`config.mk`:
```
export PLATFORM = asap7
export DESIGN_NAME = receptor_ps2_teclado
export DESIGN_NICKNAME = d
export VERILOG_FILES = /design/src/rtl/ps2_pkg.sv /design/src/rtl/ps2_filtro.sv /design/src/rtl/receptor_ps2_teclado.sv
export SDC_FILE = /design/constraint.sdc
export NUM_CORES = 1
export LEC_CHECK = 0
export ABC_AREA = 0
export BUFFER_PORTS_ARGS = -buffer_cell BUFx2_ASAP7_75t_R
export CAP_MARGIN = 10
export CORE_AREA = 1 1 10.4 10.6
export CORNER = WC
export CTS_CLUSTER_DIAMETER = 8
export DETAILED_ROUTE_END_ITERATION = 10
export DIE_AREA = 0 0 11.4 11.6
export GPL_TIMING_DRIVEN = 0
export PLACE_DENSITY = 0.72
export REMOVE_ABC_BUFFERS = 1
export SETUP_SLACK_MARGIN = 2.0
export SLEW_MARGIN = 10
export SYNTH_ARGS = -nofsm -noshare
export SYNTH_HDL_FRONTEND = slang
export SYNTH_SLANG_ARGS = --single-unit
```
`constraint.sdc`:
```
# times in ps, capacitances in fF
create_clock -name clk -period 1405 [get_ports clk]
set_input_delay 351.25 -clock clk [delete_from_list [all_inputs] [get_ports clk]]
set_output_delay 351.25 -clock clk [all_outputs]
set_load 0.5 [all_outputs]
```
`src/rtl/ps2_pkg.sv`:
```
// rtl/ps2_pkg.sv - shared types, scan-code constants and key map for the PS/2 receiver
package ps2_pkg;

  localparam int EN_W = 5;

  typedef enum logic [1:0] {IDLE, DATA, PARITY, STOP} ps2_state_e;

  localparam logic [7:0] SC_EXT   = 8'hE0;
  localparam logic [7:0] SC_BRK   = 8'hF0;
  localparam logic [7:0] SC_KEY0  = 8'h16;
  localparam logic [7:0] SC_KEY1  = 8'h1E;
  localparam logic [7:0] SC_KEY2  = 8'h26;
  localparam logic [7:0] SC_KEY3  = 8'h25;
  localparam logic [7:0] SC_ALARM = 8'h1C;

  // Zero means the scan code is not one of the mapped set keys.
  function automatic logic [EN_W-1:0] key_onehot(input logic [7:0] sc);
    logic [EN_W-1:0] oh;
    case (sc)
      SC_KEY0:  oh = 5'b00001;
      SC_KEY1:  oh = 5'b00010;
      SC_KEY2:  oh = 5'b00100;
      SC_KEY3:  oh = 5'b01000;
      SC_ALARM: oh = 5'b10000;
      default:  oh = 5'b00000;
    endcase
    return oh;
  endfunction

endpackage

```
`src/rtl/ps2_filtro.sv`:
```
// rtl/ps2_filtro.sv - synchronizer, glitch filter and falling-edge strobe for ps2_clk
module ps2_filtro #(
  parameter int FILTER_LEN = 8
) (
  input  logic clk,
  input  logic rst_n,
  input  logic pin_i,
  output logic fall_o
);

  localparam int CW = $clog2(FILTER_LEN + 1);

  logic [1:0]    sync_q;
  logic          filt_q, filt_d;
  logic [CW-1:0] cnt_q, cnt_d;
  logic          fall_q, fall_d;

  // The filtered level only flips after FILTER_LEN consecutive differing samples.
  always_comb begin
    cnt_d  = '0;
    filt_d = filt_q;
    if (sync_q[1] != filt_q) begin
      if (cnt_q == CW'(FILTER_LEN - 1)) begin
        filt_d = sync_q[1];
      end else begin
        cnt_d = cnt_q + 1'b1;
      end
    end
    fall_d = filt_q & ~filt_d;
  end

  always_ff @(posedge clk or negedge rst_n) begin
    if (!rst_n) begin
      sync_q <= 2'b00;
      filt_q <= 1'b0;
      cnt_q  <= '0;
      fall_q <= 1'b0;
    end else begin
      sync_q <= {sync_q[0], pin_i};
      filt_q <= filt_d;
      cnt_q  <= cnt_d;
      fall_q <= fall_d;
    end
  end

  assign fall_o = fall_q;

endmodule

```
`src/rtl/receptor_ps2_teclado.sv`:
```
// rtl/receptor_ps2_teclado.sv - PS/2 frame receiver with make/break tracking of the set keys
module receptor_ps2_teclado
  import ps2_pkg::*;
#(
  parameter int FILTER_LEN  = 8,
  parameter int TIMEOUT_CYC = 100000
) (
  input  logic            clk,
  input  logic            rst_n,
  input  logic            ps2_clk,
  input  logic            ps2_data,
  output logic [EN_W-1:0] enable,
  output logic [7:0]      scan_code,
  output logic            code_valid,
  output logic            frame_err
);

  localparam int WD_W = $clog2(TIMEOUT_CYC + 1);

  logic            fall;
  logic [1:0]      dsync_q;
  ps2_state_e      state_q, state_d;
  logic [2:0]      bitcnt_q, bitcnt_d;
  logic [7:0]      shreg_q, shreg_d;
  logic            par_q, par_d;
  logic [WD_W-1:0] wd_q, wd_d;
  logic            brk_q, brk_d, ext_q, ext_d;
  logic [EN_W-1:0] enable_q, enable_d, key;
  logic [7:0]      scan_q, scan_d;
  logic            cv_q, fe_q, byte_ok, err;

  ps2_filtro #(.FILTER_LEN(FILTER_LEN)) u_filtro (
    .clk    (clk),
    .rst_n  (rst_n),
    .pin_i  (ps2_clk),
    .fall_o (fall)
  );

  always_comb begin
    state_d  = state_q;
    bitcnt_d = bitcnt_q;
    shreg_d  = shreg_q;
    par_d    = par_q;
    byte_ok  = 1'b0;
    err      = 1'b0;
    if (fall) begin
      wd_d = '0;
    end else if (state_q != IDLE) begin
      wd_d = wd_q + 1'b1;
    end else begin
      wd_d = '0;
    end

    if (state_q != IDLE && !fall && wd_q == WD_W'(TIMEOUT_CYC - 1)) begin
      err     = 1'b1;
      state_d = IDLE;
      wd_d    = '0;
    end else if (fall) begin
      case (state_q)
        IDLE: begin
          if (!dsync_q[1]) begin
            state_d  = DATA;
            bitcnt_d = '0;
          end else begin
            err = 1'b1;
          end
        end
        DATA: begin
          shreg_d  = {dsync_q[1], shreg_q[7:1]};
          bitcnt_d = bitcnt_q + 1'b1;
          if (bitcnt_q == 3'd7) state_d = PARITY;
        end
        PARITY: begin
          par_d   = dsync_q[1];
          state_d = STOP;
        end
        STOP: begin
          if (dsync_q[1] && (^{shreg_q, par_q})) byte_ok = 1'b1;
          else                                   err     = 1'b1;
          state_d = IDLE;
        end
        default: state_d = IDLE;
      endcase
    end
  end

  // Code layer reacts in the same cycle the byte is accepted so enable and code_valid align.
  always_comb begin
    enable_d = enable_q;
    brk_d    = brk_q;
    ext_d    = ext_q;
    scan_d   = scan_q;
    key      = key_onehot(shreg_q);
    if (byte_ok) begin
      scan_d = shreg_q;
      if (shreg_q == SC_EXT) begin
        ext_d = 1'b1;
      end else if (shreg_q == SC_BRK) begin
        brk_d = 1'b1;
      end else if (brk_q) begin
        if (key != '0 && (key & enable_q) == key) enable_d = '0;
        brk_d = 1'b0;
        ext_d = 1'b0;
      end else if (ext_q) begin
        ext_d = 1'b0;
      end else if (key != '0) begin
        enable_d = key;
      end
    end else if (err) begin
      brk_d = 1'b0;
      ext_d = 1'b0;
    end
  end

  always_ff @(posedge clk or negedge rst_n) begin
    if (!rst_n) begin
      dsync_q  <= 2'b00;
      state_q  <= IDLE;
      bitcnt_q <= '0;
      shreg_q  <= '0;
      par_q    <= 1'b0;
      wd_q     <= '0;
      brk_q    <= 1'b0;
      ext_q    <= 1'b0;
      enable_q <= '0;
      scan_q   <= '0;
      cv_q     <= 1'b0;
      fe_q     <= 1'b0;
    end else begin
      dsync_q  <= {dsync_q[0], ps2_data};
      state_q  <= state_d;
      bitcnt_q <= bitcnt_d;
      shreg_q  <= shreg_d;
      par_q    <= par_d;
      wd_q     <= wd_d;
      brk_q    <= brk_d;
      ext_q    <= ext_d;
      enable_q <= enable_d;
      scan_q   <= scan_d;
      cv_q     <= byte_ok;
      fe_q     <= err;
    end
  end

  assign enable     = enable_q;
  assign scan_code  = scan_q;
  assign code_valid = cv_q;
  assign frame_err  = fe_q;

endmodule

```
==> results of run 1 <==
[state kept, by name (all words and copies together), names as in the netlist]
name / count
brk_q: 1
enable: 5
u_filtro.cnt_q: 4
code_valid: 1
shreg_q: 8
wd_q: 17
state_q: 2
par_q: 1
u_filtro.sync_q: 2
dsync_q: 2
bitcnt_q: 3
u_filtro.filt_q: 1
frame_err: 1
scan_code: 8
u_filtro.fall_o: 1
ext_q: 1
[cell usage in the layout, fill, tap and decap left out, drive strengths merged]
master	n
AND2	12
AND3	23
AND4	7
AND5	4
AO21	8
AO221	1
AOI21	7
AOI211	1
AOI22	1
AOI221	1
BUF	33
DFFASRHQN	58
INV	41
NAND2	22
NOR2	8
NOR3	1
OA21	25
OA211	5
OAI21	3
OAI22	2
OR2	6
OR3	20
OR4	5
OR5	2
TIEHI	58
XNOR2	9
XOR2	4
[report_power, final]
part           internal, W  switching [W]  leakage, nW
Sequential       0.0000234     0.00000157          108
Clock            0.0000133      0.0000140         25.6
Combinational   0.00000267     0.00000284          403
Total            0.0000393      0.0000184          536
[path summary, 6_finish.rpt]
path	startpoint	slack, ps	cells after the start	endpoint
setup reg to reg	wd_q[1]	839	7	wd_q[16]
min in group asynchronous	rst_n	244	1	scan_code[1]
max in group asynchronous	rst_n	1028	3	u_filtro.cnt_q[3]
hold reg to reg	dsync_q[0]	67	1	dsync_q[1]
hold / removal	dsync_q[0]	67	1	dsync_q[1]
setup / recovery	enable[3]	797	2	enable[3]
[kinds of logic (layout without fill, tap and decap cells)]
| kind of cell | after synthesis | after routing | synth area share, % |
|---|---|---|---|
| compound gates | 54 | 54 | 14.0 |
| xor+xnor | 13 | 13 | 5.02 |
| simple gates | 110 | 110 | 23.9 |
| other cells | 1 | 58 | 0.102 |
| flops | 58 | 58 | 51.5 |
| buf+inv | 47 | 74 | 5.53 |
[routing by layer]
metal / up-vias / wire (µm) / global-route usage, %
M7: - / 0 / 0
M6: 0 / 0 / 0
M5: 0 / 16 / 2.34
M4: 20 / 32 / 1.54
M3: 84 / 341 / 13.4
M2: 1553 / 258 / 13.8
M1: 1052 / - / -
[synthesized netlist by cell type]
cell / number / area (µm²)
DFFASRHQNx1: 58 / 22.0
BUFx2: 6 / 0.437
AOI221x1: 1 / 0.204
XNOR2x1: 4 / 0.700
OA211x2: 5 / 0.583
NOR2x1: 8 / 0.700
AOI211x1: 1 / 0.175
OAI21x1: 3 / 0.350
BUFx3: 3 / 0.262
AOI22x1: 1 / 0.146
AND2x4: 1 / 0.146
OR5x2: 1 / 0.131
OR3x1: 20 / 1.75
OR4x2: 1 / 0.117
AO221x1: 1 / 0.146
NOR3x1: 1 / 0.160
OA21x2: 25 / 2.55
XOR2x2: 4 / 0.642
OR4x1: 4 / 0.408
AND3x1: 23 / 2.01
INVx1: 38 / 1.66
AND4x1: 7 / 0.714
OR2x4: 2 / 0.233
OR2x2: 4 / 0.350
AO21x1: 8 / 0.700
AND5x1: 4 / 0.467
OAI22x1: 2 / 0.292
AND2x2: 11 / 0.962
AOI21x1: 7 / 0.816
NAND2x1: 22 / 1.92
XNOR2x2: 5 / 0.802
OR5x1: 1 / 0.117
TIEHIx1: 1 / 0.0437
[metrics by stage]
| stage | total power [W] | util (%) |
|---|---|---|
| after floorplan | 0.0000299 | - |
| after global placement | 0.0000311 | 54.2 |
| after detailed placement | 0.0000317 | 54.9 |
| after CTS | 0.0000587 | 56.7 |
| after global routing | 0.0000603 | 56.7 |
| final | 0.0000582 | 56.7 |
[area by class of cell]
| cell class | count | area, µm² | area share [%] |
|---|---|---|---|
| well taps | 70 | 2.04 | 4.07 |
| clock buffers | 13 | 1.36 | 2.71 |
| multi-input cells | 177 | 18.3 | 36.5 |
| flip-flops and latches | 58 | 22.0 | 43.9 |
| inverters | 38 | 1.66 | 3.32 |
| repair buffers | 20 | 1.97 | 3.93 |
| clock inverters | 3 | 0.248 | 0.495 |
| tie cells | 58 | 2.54 | 5.06 |
==> flow_metrics.py, run 1 <==
metrics = {
    "run_status": {
        "status": "complete, no violations",
    },
    "timing": {
        "worst_pin_slew_ps": 191,
        "slew_headroom_pct": 40.3,
        "finalCriticalPeriod_ps": 608,
        "period_share_pct": 43.3,
        "finalSetupViolCount": 0,
        "fmax_ghz": 1.64,
        "finalHoldViolations": 0,
        "rsz0062_at_grt": "no",
        "drv_slew": 0,
        "worst_hold_slack_ps": 66.6,
        "setup_ws_ps": 797,
        "finClkSkew_ps": 9.23,
        "fin_tns_setup_ps": 0,
    },
    "place": {
        "dpl.cell_count": 421,
        "placed_area_um2": 48.5,
        "pre_cts_slack_ps": 854,
        "numPortBuffers": 18,
        "gp_congestion": 0.531,
        "dp_hpwl_um": 476,
    },
    "clock_network": {
        "cts_tree": "done",
        "cts_root_buffer": "BUFx2",
        "cts_hold_buffers": 0,
        "ctsResizeCount": 0,
        "insertion_delay_ps": 93,
        "clock_sinks": 58,
        "numCtsBuffers": 9,
        "cts_setup_buffers": 0,
        "clkSlewWorstSetupHoldPaths_ps": 48,
        "cts-htree-levels": 3,
        "clk_path_buf_depth": 2,
    },
    "global_routing": {
        "grt-ovfl-total": 0,
        "grt.total_usage_pct": 6.37,
        "grt_pass1_wl_um": 1120,
        "grt_max_degree": 26,
        "first_global_vias": 2537,
    },
    "logic_synthesis": {
        "yosysSeqAreaShare_pct": 51.5,
        "avgSynthCellArea_um2": 0.151,
        "netlist_area_um2": 42.7,
        "ys.warnings.count": 1,
        "synth_cells": 283,
        "yosysUniqueCellTypes": 33,
        "synth.ff_latch_count": 58,
    },
    "worst_setup_path": {
        "cp.required_ps": 1054,
        "crit_arrival_ps": 257,
        "start_kind": "flip-flop",
        "cp_slowest_stage_delay_ps": 115,
        "cp_top_family": "flip-flops",
        "cp_cell_sequence": "INVx1 -> BUFx2",
        "slowest_stage": "DFFASRHQNx1",
        "end_kind": "output pin",
        "crit_buf_inv": 2,
        "crit_type": "reg2out",
        "crit_path_max_fanout": 3,
    },
    "route": {
        "drtPass1Iterations": 2,
        "via_count": 2709,
        "wire_per_inst_um": 1.49,
        "first_iter_violations": 49,
        "wl_um": 650,
        "postRouteAntennaNets": 0,
        "vias_per_cell": 6.20,
        "drc": 0,
    },
    "layout": {
        "drive_gt1_share_pct": 25.9,
        "stdcell_count": 437,
        "nets": 366,
        "area_delta_synth_final_pct": 17.4,
        "nFillCells": 470,
        "fin_area_um2": 50.1,
        "diodes": 0,
    },
    "die": {
        "die_w_um": 11.4,
        "rows": 35,
        "die_area_um2": 132,
        "die_height_um": 11.6,
        "start_util_pct": 48.4,
        "io_pins": 19,
        "fp.coreArea_um2": 88.3,
    },
    "run": {
        "maxCapViolations": 0,
    },
    "power_and_ir_drop": {
        "power_density_nw_per_um2": 1160,
        "total_leakage_power_nw": 536,
        "peakVddDrop_mv": 0.359,
    },
    "hold_path": {
        "worst_hold_path_type": "reg2reg",
    },
}
Note: power is estimated with default switching activity, not from simulation.
==> run 2, diff against run 1 <==
--- a/config.mk
+++ b/config.mk
@@ -14,7 +14,7 @@
 export DETAILED_ROUTE_END_ITERATION = 10
 export DIE_AREA = 0 0 11.4 11.6
 export GPL_TIMING_DRIVEN = 0
-export PLACE_DENSITY = 0.72
+export PLACE_DENSITY = 0.75
 export REMOVE_ABC_BUFFERS = 1
 export SETUP_SLACK_MARGIN = 2.0
 export SLEW_MARGIN = 10
==> constraint.sdc (replaced) <==
# times in ps, capacitances in fF
create_clock -name clk -period 530 [get_ports clk]
set_input_delay 132.5 -clock clk [delete_from_list [all_inputs] [get_ports clk]]
set_output_delay 132.5 -clock clk [all_outputs]
set_load 0.5 [all_outputs]
==> flow_metrics.py, run 2 (synthesized netlist as in run 1, its figures left out) <==
metrics = {
    "global_routing": {
        "first_global_vias": 2632,
        "grt_pass1_wl_um": 1140,
        "grt.total_usage_pct": 6.40,
        "grt-ovfl-total": 0,
        "grt_max_degree": 28,
    },
    "route": {
        "wire_per_inst_um": 1.50,
        "wl_um": 671,
        "vias_per_cell": 6.29,
        "first_iter_violations": 89,
        "via_count": 2820,
        "drtPass1Iterations": 3,
        "postRouteAntennaNets": 0,
        "drc": 0,
    },
    "worst_setup_path": {
        "end_kind": "flip-flop",
        "worst_r2r_endpoint": "wd_q[16]",
        "crit_arrival_ps": 580,
        "endpoint": "wd_q[16]",
        "cp.required_ps": 588,
        "crit_path_max_fanout": 4,
        "crit_type": "reg2reg",
        "start_kind": "flip-flop",
        "r2r_cells": 7,
        "reg2reg_setup_slack_ps": 9,
        "cp-startpoint": "wd_q[2]",
        "timing.rr.start": "wd_q[2]",
    },
    "layout": {
        "area_delta_synth_final_pct": 18.9,
        "nets": 381,
        "drive_gt1_share_pct": 28.3,
        "top_register": "wd_q",
        "diodes": 0,
        "mostFrequentLayoutCells": "58 x DFFASRHQNx1, 58 x TIEHIx1, 40 x BUFx2, 38 x INVx1, 25 x OA21x2",
        "fin_util_pct": 57.5,
        "nFillCells": 462,
        "largest_reg_flops": 17,
        "stdcell_count": 448,
    },
    "place": {
        "pre_cts_slack_ps": -25.7,
        "gp_congestion": 0.533,
        "numPortBuffers": 18,
        "dp_hpwl_um": 476,
        "dpl.cell_count": 421,
    },
    "timing": {
        "worst_hold_slack_ps": 35.9,
        "period_share_pct": 98.4,
        "worst_pin_slew_ps": 172,
        "fin_tns_setup_ps": 0,
        "setup_ws_ps": 8.66,
        "finalSetupViolCount": 0,
        "fmax_ghz": 1.92,
        "slew_headroom_pct": 46.4,
        "drv_slew": 0,
        "finalHoldViolations": 0,
        "finClkSkew_ps": 7.85,
        "finalCriticalPeriod_ps": 521,
    },
    "die": {
        "die_height_um": 11.6,
        "rows": 35,
        "io_pins": 19,
        "die_area_um2": 132,
        "start_util_pct": 48.4,
        "die_w_um": 11.4,
        "fp.coreArea_um2": 88.3,
    },
    "clock_network": {
        "insertion_delay_ps": 89,
        "cts-htree-levels": 3,
        "cts_tree": "done",
        "clock_sinks": 58,
        "clkSlewWorstSetupHoldPaths_ps": 42,
        "numCtsBuffers": 9,
        "cts_hold_buffers": 0,
        "clk_path_buf_depth": 2,
        "cts_root_buffer": "BUFx2",
    },
    "power_and_ir_drop": {
        "peakVddDrop_mv": 1.19,
        "total_leakage_power_nw": 552,
        "power_density_nw_per_um2": 2780,
    },
    "run": {
        "maxCapViolations": 0,
    },
    "run_status": {
        "status": "complete, no violations",
    },
    "hold_path": {
        "worst_hold_path_type": "in2async",
    },
}
==> run 2: cell count changes in the layout (fill, tap and decap cells not counted), sizes merged <==
cell | previous run | this run
BUF | 33 | 47
INV | 41 | 38
==> run 2: critical path, cell delays in order (launching register included) <==
cell,delay (ps)
DFFASRHQNx1,102
OR5x2,93
OR4x2,81
OR3x1,58
OR2x2,48
OR3x1,54
XNOR2x1,24
AND2x4,30
==> run 2: power breakdown <==
part | total (W) | internal (W) | switching (W)
Sequential | 0.0000663 | 0.0000621 | 0.00000404
Combinational | 0.0000150 | 0.00000700 | 0.00000762
Clock | 0.0000600 | 0.0000281 | 0.0000318
==> run 2: per-layer routing <==
layer	routed length, µm	vias to the layer above	track usage [%]
M6	0	0	0
M2	245	1599	14.0
M5	18	0	2.49
M3	355	128	13.2
M4	51	17	1.60
M1	-	1076	-
M7	0	-	0
==> run 2: worst min-delay path by stage <==
| stage | cells after the start | end | slack [ps] | start |
|---|---|---|---|---|
| finish | 1 | scan_code[5] | 36 | rst_n |
| global route | 1 | scan_code[1] | 29 | rst_n |
| CTS | 1 | scan_code[5] | 35 | rst_n |
| detailed placement | 1 | dsync_q[1] | 69 | dsync_q[0] |
| global placement | 1 | dsync_q[1] | 68 | dsync_q[0] |
| floorplan | 1 | dsync_q[1] | 67 | dsync_q[0] |
==> run 2: area by class of cell <==
| cell class | count | area, µm² | area share (%) |
|---|---|---|---|
| clock buffer | 12 | 1.18 | 2.33 |
| inverter | 38 | 1.66 | 3.28 |
| multi-input combinational | 177 | 18.3 | 36.1 |
| sequential | 58 | 22.0 | 43.3 |
| tap | 70 | 2.04 | 4.02 |
| tie | 58 | 2.54 | 5.00 |
| timing repair buffer | 35 | 3.02 | 5.95 |
==> run 2: repair_timing <==
item | in CTS | in global routing
setup buffers | 11 | 4
endpoints found under the setup margin | 11 | 1
pin swaps | 1 | 2
resized for setup | 1 | 0
==> run 2: metrics by stage <==
stage / cell area (µm²) / power (W)
2_1_floorplan: 44.5 / 0.0000786
5_1_grt: 50.7 / 0.000146
3_5_place_dp: 48.4 / 0.0000829
4_1_cts: 50.4 / 0.000142
6_report: 50.7 / 0.000141
3_3_place_gp: 47.8 / 0.0000815
==> run 3, diff against run 2 <==
--- a/config.mk
+++ b/config.mk
@@ -8,13 +8,13 @@
 export ABC_AREA = 0
 export BUFFER_PORTS_ARGS = -buffer_cell BUFx2_ASAP7_75t_R
 export CAP_MARGIN = 10
-export CORE_AREA = 1 1 10.4 10.6
+export CORE_AREA = 1 1 10 10.2
 export CORNER = WC
 export CTS_CLUSTER_DIAMETER = 8
 export DETAILED_ROUTE_END_ITERATION = 10
-export DIE_AREA = 0 0 11.4 11.6
+export DIE_AREA = 0 0 11 11.2
 export GPL_TIMING_DRIVEN = 0
-export PLACE_DENSITY = 0.75
+export PLACE_DENSITY = 0.8
 export REMOVE_ABC_BUFFERS = 1
 export SETUP_SLACK_MARGIN = 2.0
 export SLEW_MARGIN = 10
==> flow_metrics.py, run 3 (synthesized netlist as in run 1, its figures left out) <==
metrics = {
    "run_status": {
        "status": "complete, no violations",
    },
    "die": {
        "die_w_um": 11,
        "rows": 33,
        "die_height_um": 11.2,
        "die_area_um2": 123,
        "fp.coreArea_um2": 79.9,
        "start_util_pct": 53.5,
        "io_pins": 19,
    },
    "place": {
        "gp_congestion": 0.556,
        "dpl.cell_count": 417,
        "numPortBuffers": 18,
        "dp_hpwl_um": 481,
    },
    "worst_setup_path": {
        "crit_type": "reg2reg",
        "crit_arrival_ps": 574,
        "worst_r2r_endpoint": "ext_q",
        "cp.required_ps": 585,
        "timing.rr.start": "shreg_q[4]",
        "reg2reg_setup_slack_ps": 11,
        "end_kind": "flip-flop",
        "crit_path_max_fanout": 10,
        "endpoint": "ext_q",
        "start_kind": "flip-flop",
        "cp-startpoint": "shreg_q[4]",
        "r2r_cells": 7,
    },
    "timing": {
        "finalCriticalPeriod_ps": 519,
        "drv_slew": 0,
        "rsz0062_at_grt": "no",
        "period_share_pct": 97.8,
        "finClkSkew_ps": 8.98,
        "worst_pin_slew_ps": 171,
        "finalHoldViolations": 0,
        "slew_headroom_pct": 46.5,
        "fmax_ghz": 1.93,
        "finalSetupViolCount": 0,
    },
    "route": {
        "wirelength_m2_um": 236,
        "via_count": 2798,
        "drtPass1Iterations": 3,
        "postRouteAntennaNets": 0,
        "vias_per_cell": 6.23,
        "m4WireLength_um": 60,
        "drc": 0,
        "wire_per_inst_um": 1.50,
        "first_iter_violations": 93,
        "wl_um": 675,
        "route.m3.wl_um": 364,
    },
    "power_and_ir_drop": {
        "p_seq_share_pct": 43.7,
        "peakVddDrop_mv": 0.969,
        "intPower_w": 0.000105,
        "pwr-share-comb_pct": 10.0,
        "clockPowerShare_pct": 46.4,
        "swShare_pct": 30.2,
        "finalPower_w": 0.000152,
        "switchingPower_w": 0.0000457,
        "total_leakage_power_nw": 561,
        "power_density_nw_per_um2": 2970,
    },
    "clock_network": {
        "cts_tree": "done",
        "numCtsBuffers": 9,
        "insertion_delay_ps": 91,
        "cts_root_buffer": "BUFx2",
        "cts-htree-levels": 3,
        "clkSlewWorstSetupHoldPaths_ps": 45,
        "clock_sinks": 58,
        "clk_path_buf_depth": 2,
    },
    "run": {
        "maxCapViolations": 0,
    },
    "global_routing": {
        "grt-ovfl-total": 0,
        "grt.total_usage_pct": 6.95,
        "first_global_vias": 2570,
        "grt_pass1_wl_um": 1120,
        "grt_max_degree": 26,
    },
    "layout": {
        "nets": 383,
        "mostFrequentLayoutCells": "58 x DFFASRHQNx1, 58 x TIEHIx1, 43 x BUFx2, 38 x INVx1, 25 x OA21x2",
        "largest_reg_flops": 17,
        "stdcell_count": 449,
        "diodes": 0,
        "top_register": "wd_q",
        "area_delta_synth_final_pct": 19.7,
        "drive_gt1_share_pct": 29.2,
    },
    "hold_path": {
        "worst_hold_path_type": "in2async",
    },
}
run 3: cell count changes in the layout (fill, tap and decap cells not counted), sizes merged:
cell | previous run | this run
BUF | 47 | 51
INV | 38 | 39
run 3: stage by stage:
stage          TNS [ps]  worst slack (ps)  hold slack [ps]  util (%)  instance area, µm²
6_report              0              11.4             34.3      64.0                51.1
5_1_grt               0              2.13             24.9      64.0                51.1
4_1_cts               0              2.39             32.5      63.5                50.7
3_5_place_dp      -39.3             -24.6             68.1      60.5                48.3
3_3_place_gp      -25.6             -21.1             67.6      59.7                47.7
2_1_floorplan     -4.68             -4.68             67.2         -                44.5
run 3: routing by layer:
metal  track usage, %  share of wire [%]  vias up
M7                  0                  0        -
M6                  0                  0        0
M5               2.44                2.1        0
M4               1.95                8.9       17
M3               14.7                 54      146
M2               14.8                 35     1553
M1                  -                  -     1082
run 3: power by group through the flow:
stage                     sequential [W]  combinational [W]  clock [W]
after floorplan                0.0000677          0.0000109          0
after global routing           0.0000663          0.0000163  0.0000752
final                          0.0000662          0.0000151  0.0000703
after global placement         0.0000680          0.0000135          0
after CTS                      0.0000662          0.0000151  0.0000712
after detailed placement       0.0000682          0.0000148          0
run 3: area by class of cell:
class	instances	area, µm²
clock inverter	1	0.0729
sequential	58	22.0
tap	66	1.92
clock buffer	14	1.46
tie	58	2.54
fill	390	28.8
inverter	38	1.66
multi-input combinational	177	18.3
timing repair buffer	37	3.16
run 3: repair_timing:
action                     in CTS  in global routing
gates cloned                    0                  0
setup endpoints to repair       9                  7
pin swaps                       1                  2
hold buffers                    0                  0
setup buffers                  12                  5
resized for setup               0                  1
run 3: critical path: stages, from the launching register on:
cell,delay (ps)
DFFASRHQNx1,120
XNOR2x2,56
XNOR2x1,36
XNOR2x1,43
XNOR2x2,81
OA211x2,57
OR3x1,60
AOI221x1,27
run 3: how the worst min path moves through the flow:
stage,depth (start not counted),startpoint,slack (ps),end
floorplan,1,dsync_q[0],67,dsync_q[1]
global placement,1,dsync_q[0],68,dsync_q[1]
detailed placement,1,dsync_q[0],68,dsync_q[1]
CTS,1,rst_n,33,scan_code[1]
global route,1,rst_n,25,scan_code[1]
finish,1,rst_n,34,scan_code[1]
